[src/rtl/pcie_dll_pkg.sv]
// Shared Data Link Layer types: sequence numbers, modulo distance and the
// transmit replay state encoding.
package pcie_dll_pkg;

  localparam int SEQ_NUM_WIDTH = 12;

  typedef logic [SEQ_NUM_WIDTH-1:0] seq_t;

  typedef enum logic [0:0] {
    IDLE   = 1'b0,
    REPLAY = 1'b1
  } state_e;

  // Forward distance from b to a, wrapping at 2^SEQ_NUM_WIDTH.
  function automatic seq_t seq_diff(input seq_t a, input seq_t b);
    return seq_t'(a - b);
  endfunction

endpackage

[src/rtl/tlp_retry_store.sv]
// Circular store of {seq, handle} for unacknowledged TLPs. The replay cursor is
// kept as an offset from rd_ptr so purges simply pull it back toward zero.
module tlp_retry_store
  import pcie_dll_pkg::*;
#(
  parameter int HANDLE_WIDTH = 8,
  parameter int RETRY_DEPTH  = 16,
  localparam int PW = $clog2(RETRY_DEPTH),
  localparam int CW = PW + 1
) (
  input  logic                    clk,
  input  logic                    rst_n,
  input  logic                    clr,
  input  logic                    wr_en,
  input  seq_t                    wr_seq,
  input  logic [HANDLE_WIDTH-1:0] wr_handle,
  input  logic [CW-1:0]           adv_d,
  input  logic                    rp_load,
  input  logic                    rp_step,
  output logic [CW-1:0]           count,
  output logic [CW-1:0]           count_next,
  output logic                    rp_done,
  output logic                    rp_done_next,
  output seq_t                    rp_seq,
  output logic [HANDLE_WIDTH-1:0] rp_handle
);

  logic [PW-1:0]           wr_ptr_r;
  logic [PW-1:0]           rd_ptr_r;
  logic [CW-1:0]           count_r;
  logic [CW-1:0]           rp_off_r;
  logic [CW-1:0]           rp_base_s;
  logic [CW-1:0]           rp_off_next_s;
  logic [CW-1:0]           count_next_s;
  logic [PW-1:0]           rp_ptr_s;
  seq_t                    seq_mem_r [RETRY_DEPTH];
  logic [HANDLE_WIDTH-1:0] hdl_mem_r [RETRY_DEPTH];

  // Occupancy and replay-cursor arithmetic for the coming edge.
  always_comb begin
    count_next_s = count_r + {{PW{1'b0}}, wr_en} - adv_d;
    rp_base_s    = rp_off_r + {{PW{1'b0}}, rp_step};
    if (rp_load) begin
      rp_off_next_s = {CW{1'b0}};
    end else if (rp_base_s >= adv_d) begin
      rp_off_next_s = rp_base_s - adv_d;
    end else begin
      rp_off_next_s = {CW{1'b0}};
    end
  end

  // Pointer, count and cursor registers.
  always_ff @(posedge clk or negedge rst_n) begin
    if (!rst_n) begin
      wr_ptr_r <= {PW{1'b0}};
      rd_ptr_r <= {PW{1'b0}};
      count_r  <= {CW{1'b0}};
      rp_off_r <= {CW{1'b0}};
    end else if (clr) begin
      wr_ptr_r <= {PW{1'b0}};
      rd_ptr_r <= {PW{1'b0}};
      count_r  <= {CW{1'b0}};
      rp_off_r <= {CW{1'b0}};
    end else begin
      wr_ptr_r <= wr_ptr_r + {{(PW-1){1'b0}}, wr_en};
      rd_ptr_r <= rd_ptr_r + adv_d[PW-1:0];
      count_r  <= count_next_s;
      rp_off_r <= rp_off_next_s;
    end
  end

  // Entry storage; contents are only meaningful between rd_ptr and wr_ptr.
  always_ff @(posedge clk) begin
    if (wr_en) begin
      seq_mem_r[wr_ptr_r] <= wr_seq;
      hdl_mem_r[wr_ptr_r] <= wr_handle;
    end
  end

  assign rp_ptr_s     = rd_ptr_r + rp_off_r[PW-1:0];
  assign rp_seq       = seq_mem_r[rp_ptr_s];
  assign rp_handle    = hdl_mem_r[rp_ptr_s];
  assign count        = count_r;
  assign count_next   = count_next_s;
  assign rp_done      = (rp_off_r == count_r);
  assign rp_done_next = (rp_off_next_s == count_next_s);

endmodule

[src/rtl/tlp_replay_transmitter.sv]
// Transmit-side DLL sequencing: numbers outgoing TLPs, purges on Ack/Nak and
// replays outstanding TLPs on Nak or replay-timer expiry.
module tlp_replay_transmitter
  import pcie_dll_pkg::*;
#(
  parameter int                    HANDLE_WIDTH   = 8,
  parameter int                    RETRY_DEPTH    = 16,
  parameter int                    TIMER_WIDTH    = 16,
  parameter logic [TIMER_WIDTH-1:0] REPLAY_TIMEOUT = 16'h0100,
  localparam int CW = $clog2(RETRY_DEPTH) + 1
) (
  input  logic                    clk,
  input  logic                    rst_n,
  input  logic                    dl_inactive,
  input  logic                    in_valid,
  output logic                    in_ready,
  input  logic [HANDLE_WIDTH-1:0] in_handle,
  output logic                    tx_valid,
  input  logic                    tx_ready,
  output seq_t                    tx_seq,
  output logic [HANDLE_WIDTH-1:0] tx_handle,
  output logic                    tx_is_replay,
  input  logic                    acknak_valid,
  input  logic                    acknak_is_nak,
  input  seq_t                    acknak_seq,
  output seq_t                    next_transmit_seq,
  output seq_t                    ackd_seq,
  output logic [CW-1:0]           retry_count,
  output logic [1:0]              replay_num,
  output logic [TIMER_WIDTH-1:0]  replay_timer,
  output logic                    replay_active,
  output logic                    retrain_req,
  output logic                    dllp_error
);

  state_e                  state_r, next_state_s;
  seq_t                    nts_r, ackd_r, d_s;
  logic [1:0]              replay_num_r, replay_num_next_s, num_base_s;
  logic [TIMER_WIDTH-1:0]  timer_r, timer_next_s;
  logic                    retrain_r, retrain_next_s, dllp_err_r;
  logic                    bad_seq_s, ack_ok_s, progress_s, full_s, accept_s;
  logic                    wr_en_s, rp_step_s, trigger_s;
  logic [CW-1:0]           adv_d_s, count_s, count_next_s;
  logic                    rp_done_s, rp_done_next_s;
  seq_t                    rp_seq_s;
  logic [HANDLE_WIDTH-1:0] rp_handle_s;

  tlp_retry_store #(
    .HANDLE_WIDTH(HANDLE_WIDTH),
    .RETRY_DEPTH (RETRY_DEPTH)
  ) u_store (
    .clk         (clk),
    .rst_n       (rst_n),
    .clr         (dl_inactive),
    .wr_en       (wr_en_s),
    .wr_seq      (nts_r),
    .wr_handle   (in_handle),
    .adv_d       (adv_d_s),
    .rp_load     (trigger_s),
    .rp_step     (rp_step_s),
    .count       (count_s),
    .count_next  (count_next_s),
    .rp_done     (rp_done_s),
    .rp_done_next(rp_done_next_s),
    .rp_seq      (rp_seq_s),
    .rp_handle   (rp_handle_s)
  );

  // An out-of-range AckNak_Seq_Num is dropped and has no side effects.
  assign d_s        = seq_diff(acknak_seq, ackd_r);
  assign bad_seq_s  = acknak_valid & (d_s > seq_t'(count_s));
  assign ack_ok_s   = acknak_valid & ~bad_seq_s;
  assign adv_d_s    = ack_ok_s ? d_s[CW-1:0] : {CW{1'b0}};
  assign progress_s = ack_ok_s & (d_s != {SEQ_NUM_WIDTH{1'b0}});
  assign full_s     = (count_s == CW'(RETRY_DEPTH));
  assign accept_s   = tx_ready & ~full_s & ~dl_inactive;

  // Transmit mux, handshake and replay-cursor stepping.
  always_comb begin
    in_ready     = 1'b0;
    tx_valid     = 1'b0;
    tx_seq       = nts_r;
    tx_handle    = in_handle;
    tx_is_replay = 1'b0;
    wr_en_s      = 1'b0;
    rp_step_s    = 1'b0;
    case (state_r)
      IDLE: begin
        in_ready = accept_s;
        tx_valid = in_valid & ~full_s & ~dl_inactive;
        wr_en_s  = in_valid & accept_s;
      end
      REPLAY: begin
        tx_valid     = ~rp_done_s & ~dl_inactive;
        tx_seq       = rp_seq_s;
        tx_handle    = rp_handle_s;
        tx_is_replay = 1'b1;
        rp_step_s    = ~rp_done_s & ~dl_inactive & tx_ready;
      end
      default: begin
        in_ready = 1'b0;
      end
    endcase
  end

  // Replay trigger, next state, REPLAY_NUM and timer update.
  always_comb begin
    trigger_s = (state_r == IDLE) & (count_next_s != {CW{1'b0}}) &
                ((ack_ok_s & acknak_is_nak) | (timer_r == REPLAY_TIMEOUT));
    case (state_r)
      IDLE:    next_state_s = trigger_s ? REPLAY : IDLE;
      REPLAY:  next_state_s = rp_done_next_s ? IDLE : REPLAY;
      default: next_state_s = IDLE;
    endcase
    num_base_s     = progress_s ? 2'd0 : replay_num_r;
    retrain_next_s = 1'b0;
    if (trigger_s) begin
      replay_num_next_s = num_base_s + 2'd1;
      retrain_next_s    = (num_base_s == 2'd3);
    end else begin
      replay_num_next_s = num_base_s;
    end
    if ((count_next_s == {CW{1'b0}}) || progress_s || trigger_s) begin
      timer_next_s = {TIMER_WIDTH{1'b0}};
    end else if ((state_r == IDLE) && (count_s != {CW{1'b0}}) &&
                 (timer_r != {TIMER_WIDTH{1'b1}})) begin
      timer_next_s = timer_r + {{(TIMER_WIDTH-1){1'b0}}, 1'b1};
    end else begin
      timer_next_s = timer_r;
    end
  end

  // Link state registers; dl_inactive clears exactly like reset.
  always_ff @(posedge clk or negedge rst_n) begin
    if (!rst_n) begin
      state_r      <= IDLE;
      nts_r        <= {SEQ_NUM_WIDTH{1'b0}};
      ackd_r       <= {SEQ_NUM_WIDTH{1'b1}};
      replay_num_r <= 2'd0;
      timer_r      <= {TIMER_WIDTH{1'b0}};
      retrain_r    <= 1'b0;
      dllp_err_r   <= 1'b0;
    end else if (dl_inactive) begin
      state_r      <= IDLE;
      nts_r        <= {SEQ_NUM_WIDTH{1'b0}};
      ackd_r       <= {SEQ_NUM_WIDTH{1'b1}};
      replay_num_r <= 2'd0;
      timer_r      <= {TIMER_WIDTH{1'b0}};
      retrain_r    <= 1'b0;
      dllp_err_r   <= 1'b0;
    end else begin
      state_r      <= next_state_s;
      nts_r        <= nts_r + {{(SEQ_NUM_WIDTH-1){1'b0}}, wr_en_s};
      ackd_r       <= ack_ok_s ? acknak_seq : ackd_r;
      replay_num_r <= replay_num_next_s;
      timer_r      <= timer_next_s;
      retrain_r    <= retrain_next_s;
      dllp_err_r   <= bad_seq_s;
    end
  end

  assign next_transmit_seq = nts_r;
  assign ackd_seq          = ackd_r;
  assign retry_count       = count_s;
  assign replay_num        = replay_num_r;
  assign replay_timer      = timer_r;
  assign replay_active     = (state_r == REPLAY);
  assign retrain_req       = retrain_r;
  assign dllp_error        = dllp_err_r;

endmodule

[config.mk]
export PLATFORM = asap7
export DESIGN_NAME = tlp_replay_transmitter
export DESIGN_NICKNAME = d
export VERILOG_FILES = /design/src/rtl/pcie_dll_pkg.sv /design/src/rtl/tlp_retry_store.sv /design/src/rtl/tlp_replay_transmitter.sv
export SDC_FILE = /design/constraint.sdc
export NUM_CORES = 1
export LEC_CHECK = 0
export BUFFER_PORTS_ARGS = -buffer_cell BUFx2_ASAP7_75t_R
export CAP_MARGIN = 10
export CORE_ASPECT_RATIO = 1.25
export CORE_UTILIZATION = 56
export CORNER = TC
export CTS_BUF_LIST = BUFx16f_ASAP7_75t_R
export DETAILED_ROUTE_END_ITERATION = 8
export HOLD_SLACK_MARGIN = 10.0
export PLACE_DENSITY_LB_ADDON = 0.05
export SLEW_MARGIN = 20
export SYNTH_ARGS = -nofsm -noshare
export SYNTH_HDL_FRONTEND = slang
export SYNTH_SLANG_ARGS = --single-unit
[constraint.sdc]
# times in ps, capacitances in fF
create_clock -name clk -period 690 [get_ports clk]
set_input_delay 138 -clock clk [delete_from_list [all_inputs] [get_ports clk]]
set_output_delay 138 -clock clk [all_outputs]
set_load 3 [all_outputs]
==> results of run 1 <==
-- path summary, 6_finish.rpt --
check | startpoint | to
setup / recovery | acknak_seq[0] | replay_active
hold / removal | u_store.seq_mem_r[4][2] | u_store.seq_mem_r[4][2]
setup reg to reg | ackd_seq[0] | replay_active
hold reg to reg | u_store.seq_mem_r[4][2] | u_store.seq_mem_r[4][2]
max in group asynchronous | rst_n | ackd_seq[11]
min in group asynchronous | rst_n | replay_timer[3]
-- routing by layer --
layer	vias to the layer above	share of wire	wire length, um
M7	-	0	0
M6	0	0	0
M5	2	0.015	100
M4	85	0.087	571
M3	1016	0.51	3310
M2	11800	0.39	2560
M1	8105	-	-
-- power by group through the flow --
stage | Clock, W | Sequential (W) | Combinational (W)
6_report | 0.000453 | 0.000713 | 0.000229
5_1_grt | 0.000474 | 0.000714 | 0.000240
4_1_cts | 0.000456 | 0.000714 | 0.000228
3_5_place_dp | 0 | 0.000734 | 0.000227
3_3_place_gp | 0 | 0.000734 | 0.000225
2_1_floorplan | 0 | 0.000729 | 0.000189
-- synth_stat cells (all sizes together) --
master,count,share of area
NOR3,2,0.0011
XOR2,23,0.012
OR5,4,0.0016
AOI21,22,0.0085
OAI21,21,0.0082
AO221,3,0.0015
AO32,5,0.0019
BUF,186,0.046
OA211,145,0.056
INV,216,0.032
AO22,1,0.00044
OR2,39,0.011
AOI22,1,0.00049
NOR2,121,0.035
OA222,1,0.00058
AOI211,33,0.019
MAJ,8,0.0035
OR3,76,0.022
DFFASRHQN,63,0.080
OA21,222,0.075
AND3,87,0.026
AO31,1,0.00078
AND5,10,0.0039
AOI221,2,0.0014
AND2,135,0.040
OA31,3,0.0022
AND4,14,0.0048
NAND2,308,0.090
NAND3,3,0.0016
AO211,4,0.0031
AO21,247,0.072
TIEHI,1,0.00015
FA,8,0.0054
XNOR2,36,0.019
OR4,8,0.0027
DFFHQN,320,0.31
-- layout by cell type (no fill, tap or decap), drive strengths merged, types with 10 or more instances in the layout --
cell type / Yosys / final
XNOR2: 36 / 36
AND2: 135 / 135
OA211: 145 / 145
AO21: 247 / 247
TIEHI: 1 / 63
NOR2: 121 / 121
DFFASRHQN: 63 / 63
AND5: 10 / 10
OR3: 76 / 76
OA21: 222 / 222
INV: 216 / 232
AND3: 87 / 87
XOR2: 23 / 24
AOI21: 22 / 22
DFFHQN: 320 / 320
NAND2: 308 / 308
AOI211: 33 / 33
OAI21: 21 / 21
BUF: 186 / 248
AND4: 14 / 14
OR2: 39 / 39
-- worst max-delay path, stage by stage --
cell,delay [ps]
BUFx12f,13
OR2x2,24
FAx1,54
INVx1,23
OA211x2,35
OR4x1,41
AO211x2,27
AO31x2,20
OR5x1,42
OA21x2,28
OR2x2,26
FAx1,34
BUFx3,28
XNOR2x2,34
XNOR2x2,28
NAND2x1,15
AOI211x1,19
OR2x2,46
BUFx3,25
AOI22x1,14
OA31x2,30
-- final cells by class --
type                    instances  area share
well taps                     190      0.0172
tie cells                      63     0.00854
flip-flops and latches        383       0.363
clock inverters                16     0.00339
multi-input cells            1594       0.496
inverters                     216      0.0294
repair buffers                227      0.0611
clock buffers                  21      0.0209
-- per-stage QoR --
| step | hold WS, ps | power [W] |
|---|---|---|
| floorplan | 63.6 | 0.000918 |
| global placement | 64.8 | 0.000959 |
| detailed placement | 64.9 | 0.000961 |
| CTS | 65.1 | 0.00140 |
| global route | 66.3 | 0.00143 |
| finish | 64.9 | 0.00140 |
-- flip-flops by register name, summed over array words and instances, names as in the netlist, 2 cells and up --
register and flops:
u_store.seq_mem_r 192, u_store.hdl_mem_r 128, replay_timer 16, ackd_seq 12, next_transmit_seq 12, u_store.count 5
u_store.rp_off_r 5, u_store.rd_ptr_r 4, u_store.wr_ptr_r 4, replay_num 2
-- logic make-up after synthesis --
family | count (synthesis) | synth area share
AND/OR/NAND/NOR | 807 | 0.239
AO/OA/AOI/OAI | 711 | 0.252
buffers and inverters | 402 | 0.0776
flip-flops | 383 | 0.390
XOR/XNOR | 59 | 0.0315
adder cells (fa/ha/maj) | 16 | 0.00894
other | 1 | 0.000146
-- repair_timing --
action / in CTS / in global routing
endpoints found under the setup margin: 7 / 25
cloned: 1 / 0
gates resized for setup: 0 / 6
pin swaps: 3 / 15
setup buffers: 0 / 6
==> metrics.md, run 1 <==
| Metric | Value |
|---|---|
| Status | finished with violations |
| Violated checks | negative setup slack |
| Leakage | 328 nW |
| Switching share of power | 0.257 |
| GP Congestion | 0.565 |
| Clock Sinks | about 380 |
| Placeable Area | 530 um^2 |
| Cell Count, Final, Fillers Out | 2710 |
| P_sw | 0.000358 W |
| Hold Path Depth | 2 |
| Setup slack at placement | -82.2 ps |
| Routed Antenna Nets | 0 |
| FF+latch area | roughly 120 um^2 |
| Setup_tns | -1.03 ps |
| Synthesized area | 300 um^2 |
| M2 Usage GRT | 0.293 |
| Worst hold path class | register to register |
| Fraction of layout cells with a size suffix above 1 | 0.350 |
| Post-synthesis sequential area ratio | 0.390 |
| Grt peak-use layer | M2 |
| Largest net degree at the start of global routing | about 140 |
| Worst R2R Setup Slack | between 7 and 8 ps |
| Num ports | 100 |
| Fmax | 1450 MHz |
| Multi-input logic area | ~160 um^2 |
| Vias | 21000 |
| Grt M4 use | 0.0229 |
| CP Max Fanout | 8 |
| Syn avg cell area | 0.126 um^2 |
| Final core utilization | 0.608 |
| Die span in y | approximately 28 um |
| TritonRoute pass-1 iters | 4 |
| Post-DP Area | 313 um^2 |
| # DRC | 0 |
| Total grt overflow | 0 |
| Critical Path Start Type | input pin |
| Max-cap violations | 0 |
| Placed wire-length estimate | 4310 um |
| Synth cell types | 43 |
| WL/cell | around 2.4 um |
| Sequential Power Share | 0.511 |
| Die area | roughly 630 um^2 |
| CP Class | input pin to register |
| First-pass GRT wire length | 9970 um |
| Post-Synthesis Cells | 2379 |
| Ys Warns | 1 |
| 1st-iter DRT viols | ~370 |
| # fillers | 2921 |
| Logic gate share of total power | 0.164 |
| Cell area after layout | about 320 um^2 |
| WL final | ~6500 um |
| CTS max path bufs | 3 |
| P&R area growth vs syn | 7.43% |
| Vias per std cell | 7.75 |
| Worst-Skew Late Latency | 78 ps |
| Relative slew slack | 0.214 |
| Count of final setup violators | 1 |
| Setup crit end kind | register |
| PortBufs | slightly below 100 |
| CTS Root Cell | BUFx16f |
| Row Count | 95 |
| R2R depth | 20 |
| Final hold vios | 0 |
| CP Data Arrival Time | 748 ps |
| Worst-path clk slew | 17 ps |
| PD cells | 4330 mW/mm^2 |
| Worst slew pin tran | 252 ps |
| #FFs+latches synth | 383 |
| RSZ-0062 raised after global routing | true |
| Num CTS Buffers | 21 |
| Peak VDD IR | between 0.002 and 0.003 V |
| Period minus WS final | 691 ps |
| Req. time, crit path | 747 ps |
| Vias in the first global route | 18700 |
| Period utilization | 1.00 |
| CTS tree | built |
| Clock Power Share | 0.324 |
| Nets | 2541 |
| H-Tree Depth | 1 |
| Max Slew Vio Count | 0 |
| Final worst slack | -1.03 ps |
| Die width | 22.7 um |
| M3 usage | 0.261 |
| GRT Total Usage | 0.122 |
| Antenna cell count | 0 |
| Internal power | 0.00104 W |
| Initial Utilization | 0.566 |
| Setup Skew | 9.64 ps |
| Hold buffers post-CTS | 0 |
| Dpl cells | 2658 |
Note: power is estimated with default switching activity, not from simulation.
==> run 2: changes to the inputs <==
- BUFFER_PORTS_ARGS: -buffer_cell BUFx2_ASAP7_75t_R -> not set
- CORE_UTILIZATION: 56 -> 58
- DONT_BUFFER_PORTS: not set -> 1
==> metrics.md, run 2 (same netlist as run 1, synthesis figures left out) <==
| Metric | Value |
|---|---|
| CTS max path bufs | 3 (unchanged) |
| First-pass GRT wire length | 9950 um (-0.26%) |
| Total grt overflow | 0 (unchanged) |
| WL M2 | 2440 um (-4.7%) |
| P&R area growth vs syn | 5.14% |
| Max-cap violations | 0 (unchanged) |
| Num ports | 100 (unchanged) |
| # DRC | 0 (unchanged) |
| Setup crit end kind | register |
| Commonest non-fill, non-tap cell in the layout | DFFHQNx1 |
| Most frequent cells in the layout | 320 x DFFHQNx1, 308 x NAND2x1, 247 x AO21x1 |
| Setup Skew | 9.12 ps (-0.518 ps) |
| Die width | 22.4 um (-1.6%) |
| Initial Utilization | 0.589 (+0.0229) |
| Peak VDD IR | 0.00249 V (-13%) |
| Most flops, register | u_store.seq_mem_r |
| H-Tree Depth | 1 (unchanged) |
| RSZ-0062 raised after global routing | true |
| Row Count | 93 (-2.1%) |
| Nets | 2431 (-4.3%) |
| Clock Sinks | 383 (unchanged) |
| CTS tree | built |
| WL/cell | 2.53 um (+5.0%) |
| Vias in the first global route | 18100 (-3.0%) |
| Final hold vios | 0 (unchanged) |
| Worst-Skew Late Latency | 78 ps (about the same) |
| Vias per std cell | 7.96 (+2.7%) |
| Num CTS Buffers | 22 (+4.8%) |
| CP Max Fanout | 8 (unchanged) |
| PD cells | 4480 mW/mm^2 (+3.5%) |
| Routed Antenna Nets | 0 (unchanged) |
| Worst hold path class | input pin to asynchronous set/reset pin |
| TritonRoute pass-1 iters | 4 (unchanged) |
| Worst-path clk slew | 19 ps (+2 ps) |
| Hold buffers post-CTS | 0 (unchanged) |
| CTS Root Cell | BUFx16f |
| Fraction of layout cells with a size suffix above 1 | 0.321 (-0.0291) |
| Max Slew Vio Count | 0 (unchanged) |
| Placeable Area | 510 um^2 (-3.9%) |
| Fmax | 1470 MHz (+1.3%) |
| M3 routed WL | 3300 um (about the same) |
| Die area | 613 um^2 (-3.2%) |
| WL final | 6580 um (+0.64%) |
| Status | finished clean |
| GP Congestion | 0.585 (+3.5%) |
| Power Total | 0.00141 W (+1.3%) |
| Relative slew slack | 0.227 (+0.0132) |
| CP Class | register to register |
| Cell Count, Final, Fillers Out | 2598 (-4.1%) |
| 1st-iter DRT viols | 422 (+14%) |
| Vias | 20700 (-1.5%) |
| Placed wire-length estimate | 4290 um (-0.46%) |
| Antenna cell count | 0 (unchanged) |
| Period utilization | 0.989 (-0.0125) |
| M4 WL | 723 um (+27%) |
| GRT Total Usage | 0.125 (+0.00262) |
| Leakage | 319 nW (-2.7%) |
| Period minus WS final | 682 ps (-8.62 ps) |
| Worst slew pin tran | 247 ps (-4.23 ps) |
| Die span in y | 27.4 um (-1.6%) |
| Count of final setup violators | 0 (-1) |
| CP Data Arrival Time | 739 ps (-9 ps) |
| Critical Path Start Type | register |
| PortBufs | 0 (-100%) |
| Req. time, crit path | 746 ps (about the same) |
| Largest register FFs | 192 (unchanged) |
| Dpl cells | 2531 (-4.8%) |
| Largest net degree at the start of global routing | 89 (-34%) |
[run 2: cell count changes in the layout (fill, tap and decap cells not counted), moves of 2 or more]
cell,previous run,this run
BUFx16f,21,23
INVx3,0,3
BUFx2,98,0
INVx2,9,7
BUFx3,110,90
BUFx6f,17,25
[run 2: final timing paths]
kind	endpoint	cells after the start	slack, ps	startpoint
setup / recovery	replay_active	20	8	ackd_seq[0]
hold / removal	u_store.rd_ptr_r[0]	0	36	rst_n
setup reg to reg	replay_active	20	8	ackd_seq[0]
hold reg to reg	u_store.seq_mem_r[4][8]	2	65	u_store.seq_mem_r[4][8]
max in group asynchronous	ackd_seq[2]	0	612	rst_n
min in group clk	u_store.count[2]	1	59	dl_inactive
[run 2: repair_timing]
item / in CTS / in global routing
pin swaps: 1 / 9
resized for setup: 0 / 2
setup endpoints to repair: 1 / 37
setup buffers: 0 / 15
[run 2: layer usage]
layer | vias up | part of all wire | track usage
M7 | - | 0 | 0
M6 | 0 | 0 | 0
M5 | 0 | 0.017 | 0.0152
M4 | 112 | 0.11 | 0.0325
M3 | 1122 | 0.50 | 0.265
M2 | 11600 | 0.37 | 0.292
M1 | 7887 | - | -
[run 2: layout make-up]
type	instances	area (um^2)
Fill cell	2741	194
Multi-Input combinational cell	1593	160
Sequential cell	383	117
Timing Repair Buffer	117	12.0
Inverter	216	9.48
Clock buffer	23	7.38
Tap cell	186	5.42
Tie cell	63	2.76
Clock inverter	17	1.75
[run 2: stage by stage]
stage | TNS (ps) | hold slack (ps) | cell area [um^2] | util | worst slack [ps]
floorplan | -1150 | 63.6 | 303 | - | -73.9
global placement | -1006 | 64.7 | 303 | 0.594 | -55.2
detailed placement | -1323 | 64.7 | 303 | 0.595 | -68.1
CTS | 0 | 33.2 | 312 | 0.613 | 1.09
global route | -64.8 | 31.6 | 316 | 0.619 | -15.3
finish | 0 | 35.6 | 316 | 0.619 | 7.59
[run 2: power by group]
part	internal, W	switching [W]
logic	0.000128	0.0000876
clock network	0.000241	0.000246
registers	0.000685	0.0000265
[run 2: worst max-delay path, stage by stage, from the launching register on]
cell	delay (ps)
DFFASRHQNx1	63
OR2x2	30
FAx1	51
INVx1	23
OA211x2	35
OR4x1	40
AO211x2	27
AO31x2	21
OR5x1	45
OA21x2	28
OR2x2	26
FAx1	32
BUFx3	28
XNOR2x2	34
XNOR2x2	29
NAND2x1	13
AOI211x1	19
OR2x2	45
BUFx3	25
AOI22x1	14
OA31x2	30
